<file path="config.mk">
export PLATFORM = ihp-sg13g2
export DESIGN_NAME = fifo_enq_arbiter
export DESIGN_NICKNAME = d
export VERILOG_FILES = /design/src/rtl/fifo_enq_arbiter.sv
export SDC_FILE = /design/constraint.sdc
export NUM_CORES = 1
export LEC_CHECK = 0
export ABC_CLOCK_PERIOD_IN_PS = 1800
export CAP_MARGIN = 0
export CORE_AREA = 20 20 83 86
export CTS_BUF_LIST = sg13g2_buf_4 sg13g2_buf_8
export DETAILED_ROUTE_END_ITERATION = 16
export DIE_AREA = 0 0 103 106
export DONT_BUFFER_PORTS = 1
export MAX_ROUTING_LAYER = Metal4
export SETUP_SLACK_MARGIN = 0.4
export SLEW_MARGIN = 20
export SYNTH_ARGS = -nofsm -noshare
export SYNTH_HDL_FRONTEND = slang
export SYNTH_HIERARCHICAL = 1
export SYNTH_SLANG_ARGS = --single-unit
</file>
<file path="constraint.sdc">
create_clock -name clk -period 1.8 [get_ports clk]
set_clock_uncertainty 0.2 [all_clocks]
set_input_delay 0.36 -clock clk [delete_from_list [all_inputs] [get_ports clk]]
set_output_delay 0.36 -clock clk [all_outputs]
set_load 0.05 [all_outputs]
</file>
<file path="src/rtl/fifo_enq_arbiter.sv">
// fifo_enq_arbiter: round-robin arbiter sharing one FIFO enqueue port among M producers.
// Define FIFO_ARB_BURST_EN to let a winner keep the port for up to BURST consecutive words.

module fifo_enq_arb_lane #(
    parameter int N = 4
) (
    input  logic         gnt,
    input  logic [N-1:0] data,
    output logic [N-1:0] word
);
    assign word = gnt ? data : '0;
endmodule

module fifo_enq_arbiter #(
    parameter int N     = 4,
    parameter int M     = 4,
    parameter int BURST = 2
) (
    input  logic                 clk,
    input  logic                 rst_n,
    input  logic [M-1:0]         req,
    input  logic [M*N-1:0]       req_data,
    output logic [M-1:0]         gnt,
    input  logic                 full,
    output logic                 we,
    output logic [N-1:0]         wdata,
    output logic                 busy,
    output logic [$clog2(M)-1:0] owner
);
    localparam int PW = $clog2(M);

`ifdef FIFO_ARB_BURST_EN
    localparam bit HOLD_EN = (BURST > 1);
`else
    localparam bit HOLD_EN = 1'b0 && (BURST > 1);
`endif

    logic [PW-1:0]         ptr;
    logic [PW-1:0]         own;
    logic                  hold_mode;
    logic                  hold_req;
    logic [PW-1:0]         start;
    logic                  found;
    logic [PW-1:0]         win;
    logic [M-1:0][N-1:0]   lane_word;

    function automatic logic [PW-1:0] nxt(input logic [PW-1:0] i);
        return PW'((int'(i) + 1) % M);
    endfunction

    assign hold_req = hold_mode && req[own];
    assign start    = hold_mode ? nxt(own) : ptr;

    // First requester at or after start, wrapping modulo M (M need not be a power of two).
    always_comb begin
        found = 1'b0;
        win   = '0;
        for (int k = 0; k < M; k++) begin
            if (!found && req[(int'(start) + k) % M]) begin
                found = 1'b1;
                win   = PW'((int'(start) + k) % M);
            end
        end
    end

    always_comb begin
        gnt = '0;
        if (rst_n && !full) begin
            if (hold_req)
                gnt[own] = 1'b1;
            else if (found)
                gnt[win] = 1'b1;
        end
    end

    assign we = |gnt;

    for (genvar i = 0; i < M; i++) begin : g_lane
        fifo_enq_arb_lane #(.N(N)) u_lane (
            .gnt  (gnt[i]),
            .data (req_data[i*N +: N]),
            .word (lane_word[i])
        );
    end

    always_comb begin
        wdata = '0;
        for (int i = 0; i < M; i++)
            wdata = wdata | lane_word[i];
    end

    assign owner = own;

`ifdef FIFO_ARB_BURST_EN
    localparam int CW = $clog2(BURST + 1);

    typedef enum logic {IDLE, HOLD} st_t;

    st_t           st;
    logic [CW-1:0] cnt;

    assign hold_mode = (st == HOLD);
    assign busy      = (st == HOLD);

    always_ff @(posedge clk or negedge rst_n) begin
        if (!rst_n) begin
            st  <= IDLE;
            ptr <= '0;
            own <= '0;
            cnt <= '0;
        end else if (hold_req) begin
            // Owner still requesting: a full FIFO freezes the burst in place.
            if (!full) begin
                if (int'(cnt) + 1 == BURST) begin
                    st  <= IDLE;
                    ptr <= nxt(own);
                    cnt <= '0;
                end else begin
                    cnt <= cnt + 1'b1;
                end
            end
        end else if (found) begin
            if (!full) begin
                own <= win;
                if (HOLD_EN) begin
                    st  <= HOLD;
                    cnt <= CW'(1);
                end else begin
                    st  <= IDLE;
                    ptr <= nxt(win);
                end
            end
        end else if (st == HOLD) begin
            st  <= IDLE;
            ptr <= nxt(own);
            cnt <= '0;
        end
    end
`else
    assign hold_mode = 1'b0;
    assign busy      = HOLD_EN;

    always_ff @(posedge clk or negedge rst_n) begin
        if (!rst_n) begin
            ptr <= '0;
            own <= '0;
        end else if (found && !full) begin
            ptr <= nxt(win);
            own <= win;
        end
    end
`endif

endmodule

</file>
==> out/qor.csv, run 1 <==
stage,metric,value,unit
clocking,CTS Buf Count,3,
detailed_routing,Via density,5.618,
critical_path,Crit path required time,1240,ps
synthesis,"top cells by area, synth","dfrbpq_1, and2_1, or4_1, mux2_1, a221oi_1",
clocking,root buf cell,buf_4,
finish,Layout area overhead,59.33,%
sta,final slew viol count,0,
floorplan,# rows,16,
sta,period utilisation layout,1.054,
critical_path,crit-path leading delay family,simple AND/OR/NAND/NOR gates,
critical_path,CP Class,register to output pin,
critical_path,Startpoint Class,register,
detailed_routing,Post-route DRC,0,
floorplan,Initial Util,0.1856,
synthesis,post-synthesis cell count,54,
floorplan,DIE AREA,10920,µm²
run_status,failing checks,setup timing,
sta,max-fanout violation count,0,
critical_path,Worst Path Max Fanout,5,
global_routing,vias in the first global route,426,
synthesis,post-synth top area share,0.2798,
sta,final setup violation count,5,
clocking,clock sinks,4,
critical_path,Worst Path Buf+Inv,3,
synthesis,Mapped Area,700.4,µm²
floorplan,Die X,103,µm
worst_hold_path,Hold Crit Class,input pin to asynchronous set/reset pin,
synthesis,post-synthesis cell type count,20,
synthesis,xor/xnor share of the synthesized area,0.02073,
sta,RSZ-0062 raised after global routing,yes,
finish,diode count,0,
synthesis,post-synthesis sequential area ratio,0.2798,
clocking,CTS Buffer Depth,2,
global_routing,initial antenna violation count,0,
critical_path,CP max stage delay,200,ps
sta,Worst Slack Setup Final,-97.96,ps
sta,relative slew slack,0.9018,
sta,TNS Setup,-417.2,ps
clocking,clock-pin transition on the worst setup and hold timing paths,30,ps
sta,WHS,99.20,ps
critical_path,worst r2r path cells,6,
critical_path,"Slowest-stage cell, CP",a221oi_1,
detailed_routing,first-pass detailed-route iteration total,4,
global_routing,"Remaining Overflow, GRT",0,
critical_path,end of the critical path,wdata[2],
power,cell area power density,464.7,nW/µm²
placed_design,hpwl dp,1.970,mm
synthesis,"area leader, netlist",dfrbpq_1,
synthesis,proportion of synthesized area in mux cells,0.08031,
run,# Max-Cap Violations,0,
floorplan,total core area,3774,µm²
global_routing,first-pass GRT wire length,3.139,mm
finish,share of layout cells above drive strength 1,0.3947,
synthesis,post-synthesis register bit count,4,
critical_path,Reg2Reg Setup Slack,520,ps
synthesis,compound-cell area share of the yosys netlist,0.09326,
critical_path,"Data arrival, critical path",1340,ps
sta,Peak Freq,526.9,MHz
floorplan,# Taps,0,
detailed_routing,via count,427,
synthesis,main combinational cell family by area after synthesis,simple AND/OR/NAND/NOR gates,
finish,"commonest non-fill, non-tap cell in the layout",and2_1,
clocking,depth of the CTS H-tree,1,
clocking,latest clock arrival within the worst-skew pair,160,ps
sta,Worst Max-Slew Pin Slew,246.3,ps
clocking,CTS tree,done,
global_routing,largest net degree at the start of global routing,7,
synthesis,synthesized net count,77,
placed_design,RePlAce Congestion,0.6674,
detailed_routing,DRT Wirelength,2.343,mm
finish,Fillers,264,
power,Max VDD drop,2.401,mV
critical_path,Critical R2R Capture,ptr[1]$_DFFE_PN0P_,
sta,Final Hold Fails,0,
synthesis,Avg Inst Size Synth,12.97,µm²
critical_path,WP depth,8,
finish,NumNets Final,101,
global_routing,GRT Total Usage,0.04020,
synthesis,simple-gate share of the synthesized area,0.4741,
finish,most frequent cells in the layout,"and2_1, buf_8, buf_4, buf_2",
floorplan,I/O pin cnt,35,
synthesis,YS warnings,7,
floorplan,die extent in y,106,µm
critical_path,CP Launch Point,ptr[1]$_DFFE_PN0P_,
power,Leak,0.1751,µW
critical_path,CP Capture Type,output pin,
placed_design,number of port buffers,0,
detailed_routing,WL/cell,30.83,µm
detailed_routing,DRT antenna net count,0,
critical_path,CP Cell Sequence,mux2_1 > a221oi_1 > inv_1 > buf_4 > nor3_2 > and2_1 > or4_1 > buf_8,
sta,Final Critical Period,1898,ps
run_status,status,"finished, violations left",
clocking,cts hold-fix bufs,0,
detailed_routing,Iter 0 DRT Violations,12,
critical_path,worst r2r src,ptr[1]$_DFFE_PN0P_,
## worst min-delay path by stage
stage / endpoint / slack, ps / depth (start not counted)
after floorplan: ptr[0]$_DFFE_PN0P_ / 90 / 2
after global placement: ptr[0]$_DFFE_PN0P_ / 110 / 2
after detailed placement: ptr[0]$_DFFE_PN0P_ / 110 / 2
after CTS: owner[1]$_DFFE_PN0P_ / 100 / 0
after global routing: owner[1]$_DFFE_PN0P_ / 90 / 0
final: owner[1]$_DFFE_PN0P_ / 100 / 0
## final cells by class
type	count	area, µm²	area share
multi-input cells	44	506.2	0.4537
repair buffers	20	337.5	0.3024
flip-flops and latches	4	197.8	0.1772
clock buffers	3	43.55	0.03902
inverters	4	23.59	0.02114
tie cells	1	7.258	0.006504
## cell families after synthesis
kind of cell / Yosys count
buffers and inverters: 5
xor gates and xnor gates: 1
muxes: 3
AOI/OAI and AO/OA: 6
DFF: 4
other: 1
and+or+nand+nor: 34
## metal layers
layer | wire (µm) | part of all wire | vias to the layer above | global-route usage
Metal5 | 0 | 0 | - | -
Metal4 | 2 | 0.00085 | 0 | 0
Metal3 | 973 | 0.42 | 2 | 0.04575
Metal2 | 1366 | 0.58 | 194 | 0.07264
Metal1 | - | - | 231 | -
## synthesized netlist by cell type
cell type,n
xnor2_1,1
o21ai_1,1
a21oi_1,3
nor2b_1,2
and2_1,17
dfrbpq_1,4
nor2b_2,1
nor2_1,3
and3_1,1
tielo,1
nand2_1,1
a221oi_1,2
or4_1,4
buf_1,1
inv_1,4
nor4_1,1
mux2_1,2
nor3_1,3
mux2_2,1
nand2b_1,1
## registers in the layout, indices dropped and copies added (netlist names)
register,cells
ptr,2
owner,2
## where the power goes
part | total (µW) | switching, µW | internal [µW]
sequential | 201 | 39.5 | 161
combinational | 231 | 114 | 117
clock | 86.5 | 25.9 | 60.5
total | 519 | 180 | 339
## through the flow
stage | power, µW | cells | area (µm²) | worst slack (ps) | utilization
after floorplan | 319.8 | 54 | 723.9 | -354.5 | -
after global placement | 396.1 | 70 | 945.3 | -30.89 | 0.2505
after detailed placement | 402.2 | 70 | 945.3 | -89.96 | 0.2505
after CTS | 507.5 | 75 | 1025 | -125.4 | 0.2716
after global routing | 545.4 | 76 | 1116 | -222.6 | 0.2957
final | 518.6 | 76 | 1116 | -97.96 | 0.2957
## repair_timing
| action | 4_1_cts | 5_1_grt |
|---|---|---|
| setup buffers | 2 | 1 |
| endpoints found under the hold margin | 0 | 0 |
| endpoints found under the setup margin | 9 | 9 |
| gates resized for setup | 7 | 13 |
| pin swaps | 9 | 6 |
Note: power is estimated with default switching activity, not from simulation.
==> run 2, diff against run 1 <==
--- a/config.mk
+++ b/config.mk
@@ -8,7 +8,7 @@
 export ABC_CLOCK_PERIOD_IN_PS = 1800
 export CAP_MARGIN = 0
 export CORE_AREA = 20 20 83 86
-export CTS_BUF_LIST = sg13g2_buf_4 sg13g2_buf_8
+export CTS_BUF_LIST = sg13g2_buf_8
 export DETAILED_ROUTE_END_ITERATION = 16
 export DIE_AREA = 0 0 103 106
 export DONT_BUFFER_PORTS = 1
==> constraint.sdc (replaced) <==
create_clock -name clk -period 1.8 [get_ports clk]
set_clock_uncertainty 0.2 [all_clocks]
set_input_delay 0.36 -clock clk [delete_from_list [all_inputs] [get_ports clk]]
set_output_delay 0.36 -clock clk [all_outputs]
set_load 0.1 [all_outputs]
==> run 2 against run 1 <==
Compared with the run above:
- combinational power rose by 32%
- clock power rose by 76%
- register-to-register slack barely moved
- critical path depth did not move
- fmax rose by 3.7%
- worst hold slack improved by 25 ps
- routed wire length fell by 4.4%
- non-clock buffer count rose by 2
- sequential share of layout area fell by 1.7 points
- the flow still finishes with violations (setup timing)
- largest cell class unchanged
- first-iteration DRC count rose to 2.5 times the previous value
- total power rose by 32%
- critical endpoint is now wdata[3]
==> out/qor.csv, run 2 (synthesis gave the netlist of run 1 again) <==
stage,metric,value,unit,change
sta,final setup violation count,4,,-1
critical_path,crit-path leading delay family,simple AND/OR/NAND/NOR gates,,
floorplan,die extent in y,106,µm,unchanged
clocking,CTS Buf Count,3,,unchanged
sta,Worst Slack Setup Final,-30.44,ps,+67.52 ps
detailed_routing,Post-route DRC,0,,unchanged
global_routing,GRT Total Usage,0.03912,,-0.001083
run_status,status,"finished, violations left",,
global_routing,first-pass GRT wire length,3.124,mm,-0.48%
floorplan,I/O pin cnt,35,,unchanged
sta,Final Hold Fails,0,,unchanged
floorplan,DIE AREA,10920,µm²,unchanged
power,Max VDD drop,2.721,mV,+13%
finish,Layout area overhead,76.68,%,
clocking,cts hold-fix bufs,0,,unchanged
global_routing,largest net degree at the start of global routing,7,,unchanged
detailed_routing,DRT Wirelength,2.239,mm,-4.4%
clocking,clock-pin transition on the worst setup and hold timing paths,20,ps,about the same
run,# Max-Cap Violations,0,,unchanged
worst_hold_path,Hold Crit Depth,2,,
detailed_routing,WL/cell,28.71,µm,-6.9%
run_status,failing checks,setup timing,,
sta,WHS,124.3,ps,+25.11 ps
detailed_routing,WL Metal2,1.384,mm,+1.3%
finish,NumNets Final,103,,+2.0%
sta,TNS Setup,-109.1,ps,+308.1 ps
clocking,root buf cell,buf_8,,
critical_path,Startpoint Class,input pin,,
floorplan,total core area,3774,µm²,unchanged
sta,Worst Max-Slew Pin Slew,442.8,ps,+196.5 ps
detailed_routing,routed wl Metal3,852,µm,-12%
critical_path,worst r2r src,ptr[1]$_DFFE_PN0P_,,
detailed_routing,DRT antenna net count,0,,unchanged
detailed_routing,first-pass detailed-route iteration total,4,,unchanged
placed_design,Placement Setup Slack,-48.20,ps,+41.77 ps
detailed_routing,WL Metal4,2,µm,unchanged
critical_path,Crit path required time,1240,ps,about the same
critical_path,Worst Path Max Fanout,5,,unchanged
detailed_routing,Iter 0 DRT Violations,30,,+18
global_routing,vias in the first global route,460,,+8.0%
critical_path,Critical R2R Capture,ptr[1]$_DFFE_PN0P_,,
critical_path,Worst Path Buf+Inv,2,,-1
worst_hold_path,hold_sp,ptr[0]$_DFFE_PN0P_,,
critical_path,CP Cell Sequence,nor2b_1 > o21ai_1 > nor2b_2 > inv_2 > and3_2 > and2_1 > or4_2 > buf_16,,
floorplan,# rows,16,,unchanged
clocking,depth of the CTS H-tree,1,,unchanged
finish,diode count,0,,unchanged
critical_path,CP Class,input pin to output pin,,
sta,Final Critical Period,1830,ps,-67.52 ps
floorplan,Die X,103,µm,unchanged
sta,final slew viol count,0,,unchanged
sta,relative slew slack,0.8234,,-0.07837
critical_path,"Slowest-stage cell, CP",or4_2,,
worst_hold_path,Hold Path Sink,ptr[0]$_DFFE_PN0P_,,
critical_path,worst r2r path cells,7,,+1
critical_path,CP Capture Type,output pin,,
clocking,CTS tree,done,,
placed_design,number of port buffers,0,,unchanged
finish,share of layout cells above drive strength 1,0.4615,,+0.06680
global_routing,initial antenna violation count,0,,unchanged
critical_path,CP max stage delay,270,ps,+70 ps
finish,most frequent cells in the layout,"and2_1, buf_2, buf_8, buf_16, buf_1",,
floorplan,Initial Util,0.1856,,unchanged
sta,Peak Freq,546.3,MHz,+3.7%
finish,post-layout util,0.3279,,+0.03221
sta,RSZ-0062 raised after global routing,yes,,
placed_design,hpwl dp,2.029,mm,+3.0%
placed_design,RePlAce Congestion,0.6513,,-2.4%
floorplan,# Taps,0,,unchanged
power,cell area power density,554.0,nW/µm²,+19%
detailed_routing,Via density,5.410,,-3.7%
sta,max-fanout violation count,0,,unchanged
clocking,latest clock arrival within the worst-skew pair,120,ps,-40 ps
power,Leak,0.1706,µW,-2.6%
worst_hold_path,Hold Crit Class,register to register,,
global_routing,"Remaining Overflow, GRT",0,,unchanged
critical_path,Reg2Reg Setup Slack,530,ps,about the same
clocking,clock sinks,4,,unchanged
detailed_routing,via count,422,,-1.2%
clocking,CTS Buffer Depth,2,,unchanged
finish,"commonest non-fill, non-tap cell in the layout",and2_1,,
sta,period utilisation layout,1.017,,-0.03751
critical_path,"Data arrival, critical path",1270,ps,-70 ps
run 2: what timing repair did:
item	4_1_cts	5_1_grt
setup endpoints to repair	9	9
resized for setup	5	5
hold endpoints to repair	0	0
cloned	0	0
pin swaps	8	6
setup buffers	2	1
run 2: worst reg2reg max path: cells and delay by family, from the launching register on:
kind	cells	stage delay [ps]
buffers and inverters	3	290
DFF	1	180
xor gates and xnor gates	1	100
muxes	1	160
AOI/OAI and AO/OA	2	230
run 2: cell type report:
class                           instances  area (µm²)
Timing Repair Buffer                   22       420.9
Clock buffer                            3       70.76
Inverter                                4       23.59
Sequential cell                         4       197.8
Multi-Input combinational cell         44       517.1
Tie cell                                1       7.258
Fill cell                             255        2537
run 2: routing by layer:
metal | track usage | part of all wire | vias to the layer above
Metal3 | 0.04444 | 0.38 | 2
Metal2 | 0.07080 | 0.62 | 185
Metal1 | - | - | 235
Metal5 | - | 0 | -
Metal4 | 0 | 0.00089 | 0
run 2: through the flow:
step | area (µm²) | total power, µW | std cells
finish | 1237 | 685.5 | 78
global placement | 1103 | 518.0 | 72
global route | 1237 | 715.0 | 78
floorplan | 751.2 | 398.5 | 54
CTS | 1201 | 683.3 | 77
detailed placement | 1103 | 521.1 | 72
run 2: report_power, final:
part	total, µW	switching (µW)	internal [µW]
registers	229	67.4	161
clock network	152	30.2	122
logic	305	157	148
total	686	255	431
run 2: how the worst max path moves through the flow:
stage / from / to / slack (ps) / depth (start not counted)
finish: req[0] / wdata[3] / -30 / 8
global route: ptr[1]$_DFFE_PN0P_ / wdata[1] / -150 / 8
CTS: req[0] / wdata[3] / -50 / 7
detailed placement: req[0] / wdata[2] / -50 / 8
global placement: req[0] / wdata[3] / -30 / 7
floorplan: req[0] / wdata[2] / -630 / 6
==> run 3, diff against run 2 <==
--- a/config.mk
+++ b/config.mk
@@ -5,7 +5,7 @@
 export SDC_FILE = /design/constraint.sdc
 export NUM_CORES = 1
 export LEC_CHECK = 0
-export ABC_CLOCK_PERIOD_IN_PS = 1800
+export ABC_CLOCK_PERIOD_IN_PS = 2360
 export CAP_MARGIN = 0
 export CORE_AREA = 20 20 83 86
 export CTS_BUF_LIST = sg13g2_buf_8
==> constraint.sdc (replaced) <==
create_clock -name clk -period 2.36 [get_ports clk]
set_clock_uncertainty 0.2 [all_clocks]
set_input_delay 0.472 -clock clk [delete_from_list [all_inputs] [get_ports clk]]
set_output_delay 0.472 -clock clk [all_outputs]
set_load 0.1 [all_outputs]
==> run 3 against run 2 <==
Compared with the run above:
- the run now ends clean
- final area shrank 7.5%
- total power is 25% lower
- register-to-register slack gained 530 ps
- worst hold slack lost 1.8 ps
- utilization is 2.5 points lower
- sequential share of layout area is 1.1 points higher
- combinational power down 27%
- critical path depth grew 1
- routed wire length rose by 3.3%
- largest power group unchanged
- sequential power down 24%
==> out/qor.csv, run 3 (synthesis gave the netlist of run 1 again) <==
stage,metric,value,unit,change
sta,Final Critical Period,2117,ps,
clocking,cts hold-fix bufs,0,,unchanged
critical_path,"Data arrival, critical path",1450,ps,+180 ps
global_routing,initial antenna violation count,0,,unchanged
global_routing,GRT Total Usage,0.04128,,+0.002166
global_routing,largest net degree at the start of global routing,7,,unchanged
run_status,status,completed,,
sta,final setup violation count,0,,-4
floorplan,die extent in y,106,µm,unchanged
sta,final slew viol count,0,,unchanged
critical_path,CP Capture Type,output pin,,
run,# Max-Cap Violations,0,,unchanged
global_routing,first-pass GRT wire length,3.326,mm,+6.5%
power,Leak,0.1753,µW,+2.7%
sta,TNS Setup,0,ps,+109.1 ps
sta,Peak Freq,472.3,MHz,
floorplan,Initial Util,0.1856,,unchanged
placed_design,number of port buffers,0,,unchanged
placed_design,placed cell area,967.1,µm²,-12%
worst_hold_path,Hold Crit Class,register to register,,
detailed_routing,first-pass detailed-route iteration total,4,,unchanged
critical_path,CP Class,input pin to output pin,,
detailed_routing,DRT antenna net count,0,,unchanged
sta,Final Hold Fails,0,,unchanged
critical_path,Startpoint Class,input pin,,
detailed_routing,Post-route DRC,0,,unchanged
clocking,latest clock arrival within the worst-skew pair,120,ps,about the same
detailed_routing,routed wl Metal3,645,µm,-24%
global_routing,"Remaining Overflow, GRT",0,,unchanged
finish,share of layout cells above drive strength 1,0.3699,,-0.09168
clocking,depth of the CTS H-tree,1,,unchanged
critical_path,Worst Path Max Fanout,5,,unchanged
finish,post-layout util,0.3034,,-0.02452
sta,RSZ-0062 raised after global routing,yes,,
floorplan,Die X,103,µm,unchanged
sta,max-fanout violation count,0,,unchanged
finish,post-layout instance area,1145,µm²,-7.5%
global_routing,vias in the first global route,425,,-7.6%
floorplan,# rows,16,,unchanged
finish,Layout area overhead,63.47,%,
detailed_routing,Via density,5.849,,+8.1%
clocking,CTS Buffer Depth,2,,unchanged
placed_design,hpwl dp,1.998,mm,-1.5%
floorplan,# Taps,0,,unchanged
sta,period utilisation layout,0.8972,,
finish,diode count,0,,unchanged
clocking,CTS tree,done,,
power,Max VDD drop,4.342,mV,+60%
detailed_routing,WL Metal4,24,µm,+1100%
critical_path,Crit path required time,1690,ps,+450 ps
floorplan,DIE AREA,10920,µm²,unchanged
detailed_routing,via count,427,,+1.2%
detailed_routing,WL/cell,31.67,µm,+10%
clocking,CTS Buf Count,3,,unchanged
detailed_routing,DRT Wirelength,2.312,mm,+3.3%
clocking,clock sinks,4,,unchanged
finish,most frequent cells in the layout,"and2_1, buf_1, buf_16, buf_2",,
detailed_routing,WL Metal2,1.642,mm,+19%
sta,Worst Max-Slew Pin Slew,441.0,ps,-1.818 ps
floorplan,I/O pin cnt,35,,unchanged
power,cell area power density,449.2,nW/µm²,-19%
clocking,root buf cell,buf_8,,
finish,NumNets Final,98,,-4.9%
sta,relative slew slack,0.8241,,about the same
clocking,clock-pin transition on the worst setup and hold timing paths,20,ps,about the same
placed_design,RePlAce Congestion,0.6297,,-3.3%
floorplan,total core area,3774,µm²,unchanged
detailed_routing,Iter 0 DRT Violations,31,,+3.3%
finish,"commonest non-fill, non-tap cell in the layout",and2_1,,
==> run 3: cell count changes in the layout (fill, tap and decap cells not counted) <==
cell      delta
nor2_2       -1
buf_2        -3
and2_2       -1
nor4_2       -1
nor4_1       +1
dfrbpq_2     -1
dfrbpq_1     +1
buf_8        -2
and2_1       +1
nor2_1       +1
==> run 3: final timing paths <==
check | startpoint | to | slack [ps] | cells after the start
min | ptr[0]$_DFFE_PN0P_ | ptr[0]$_DFFE_PN0P_ | 120 | 2
max | req[2] | wdata[2] | 240 | 9
min in group asynchronous | rst_n | ptr[1]$_DFFE_PN0P_ | 250 | 0
min reg2reg | ptr[0]$_DFFE_PN0P_ | ptr[0]$_DFFE_PN0P_ | 120 | 2
max reg2reg | ptr[1]$_DFFE_PN0P_ | ptr[1]$_DFFE_PN0P_ | 1060 | 6
max in group asynchronous | rst_n | owner[0]$_DFFE_PN0P_ | 1690 | 0
==> run 3: what timing repair did <==
| action | 4_1_cts | 5_1_grt |
|---|---|---|
| setup buffers | 5 | 1 |
| setup endpoints to repair | 8 | 7 |
| gates cloned | 0 | 0 |
| resized for setup | 2 | 5 |
==> run 3: layer usage <==
layer   up-vias  track usage  share of wire
Metal1      225            -              -
Metal2      192      0.09517           0.71
Metal3       10      0.03226           0.28
Metal4        0            0          0.010
Metal5        -            -              0
==> run 3: area by class of cell <==
type / count / area, µm²
clock buffer: 3 / 70.76
sequential: 4 / 196.0
tie: 1 / 7.258
inverter: 4 / 23.59
fill: 257 / 2629
multi-input combinational: 44 / 500.8
timing repair buffer: 17 / 346.6
==> run 3: worst max-delay path: stages <==
cell	delay [ps]
nor2b_2	90
a221oi_1	100
nor2b_2	100
buf_2	110
nor3_2	40
buf_8	80
and2_1	80
or4_2	260
buf_16	110
==> run 3: through the flow <==
step	hold slack [ps]	total power [µW]	setup slack [ps]	cells
CTS	131.9	506.8	282.4	72
finish	122.5	514.3	242.6	73
floorplan	91.17	303.5	-298.5	54
global placement	111.3	371.7	254.8	64
global route	144.0	536.3	174.2	73
detailed placement	125.6	376.7	230.5	64
==> run 3: report_power, final <==
group          total, µW  switching [µW]  internal (µW)
logic                223             120            103
clock network        117            23.7           92.9
registers            174            52.6            122
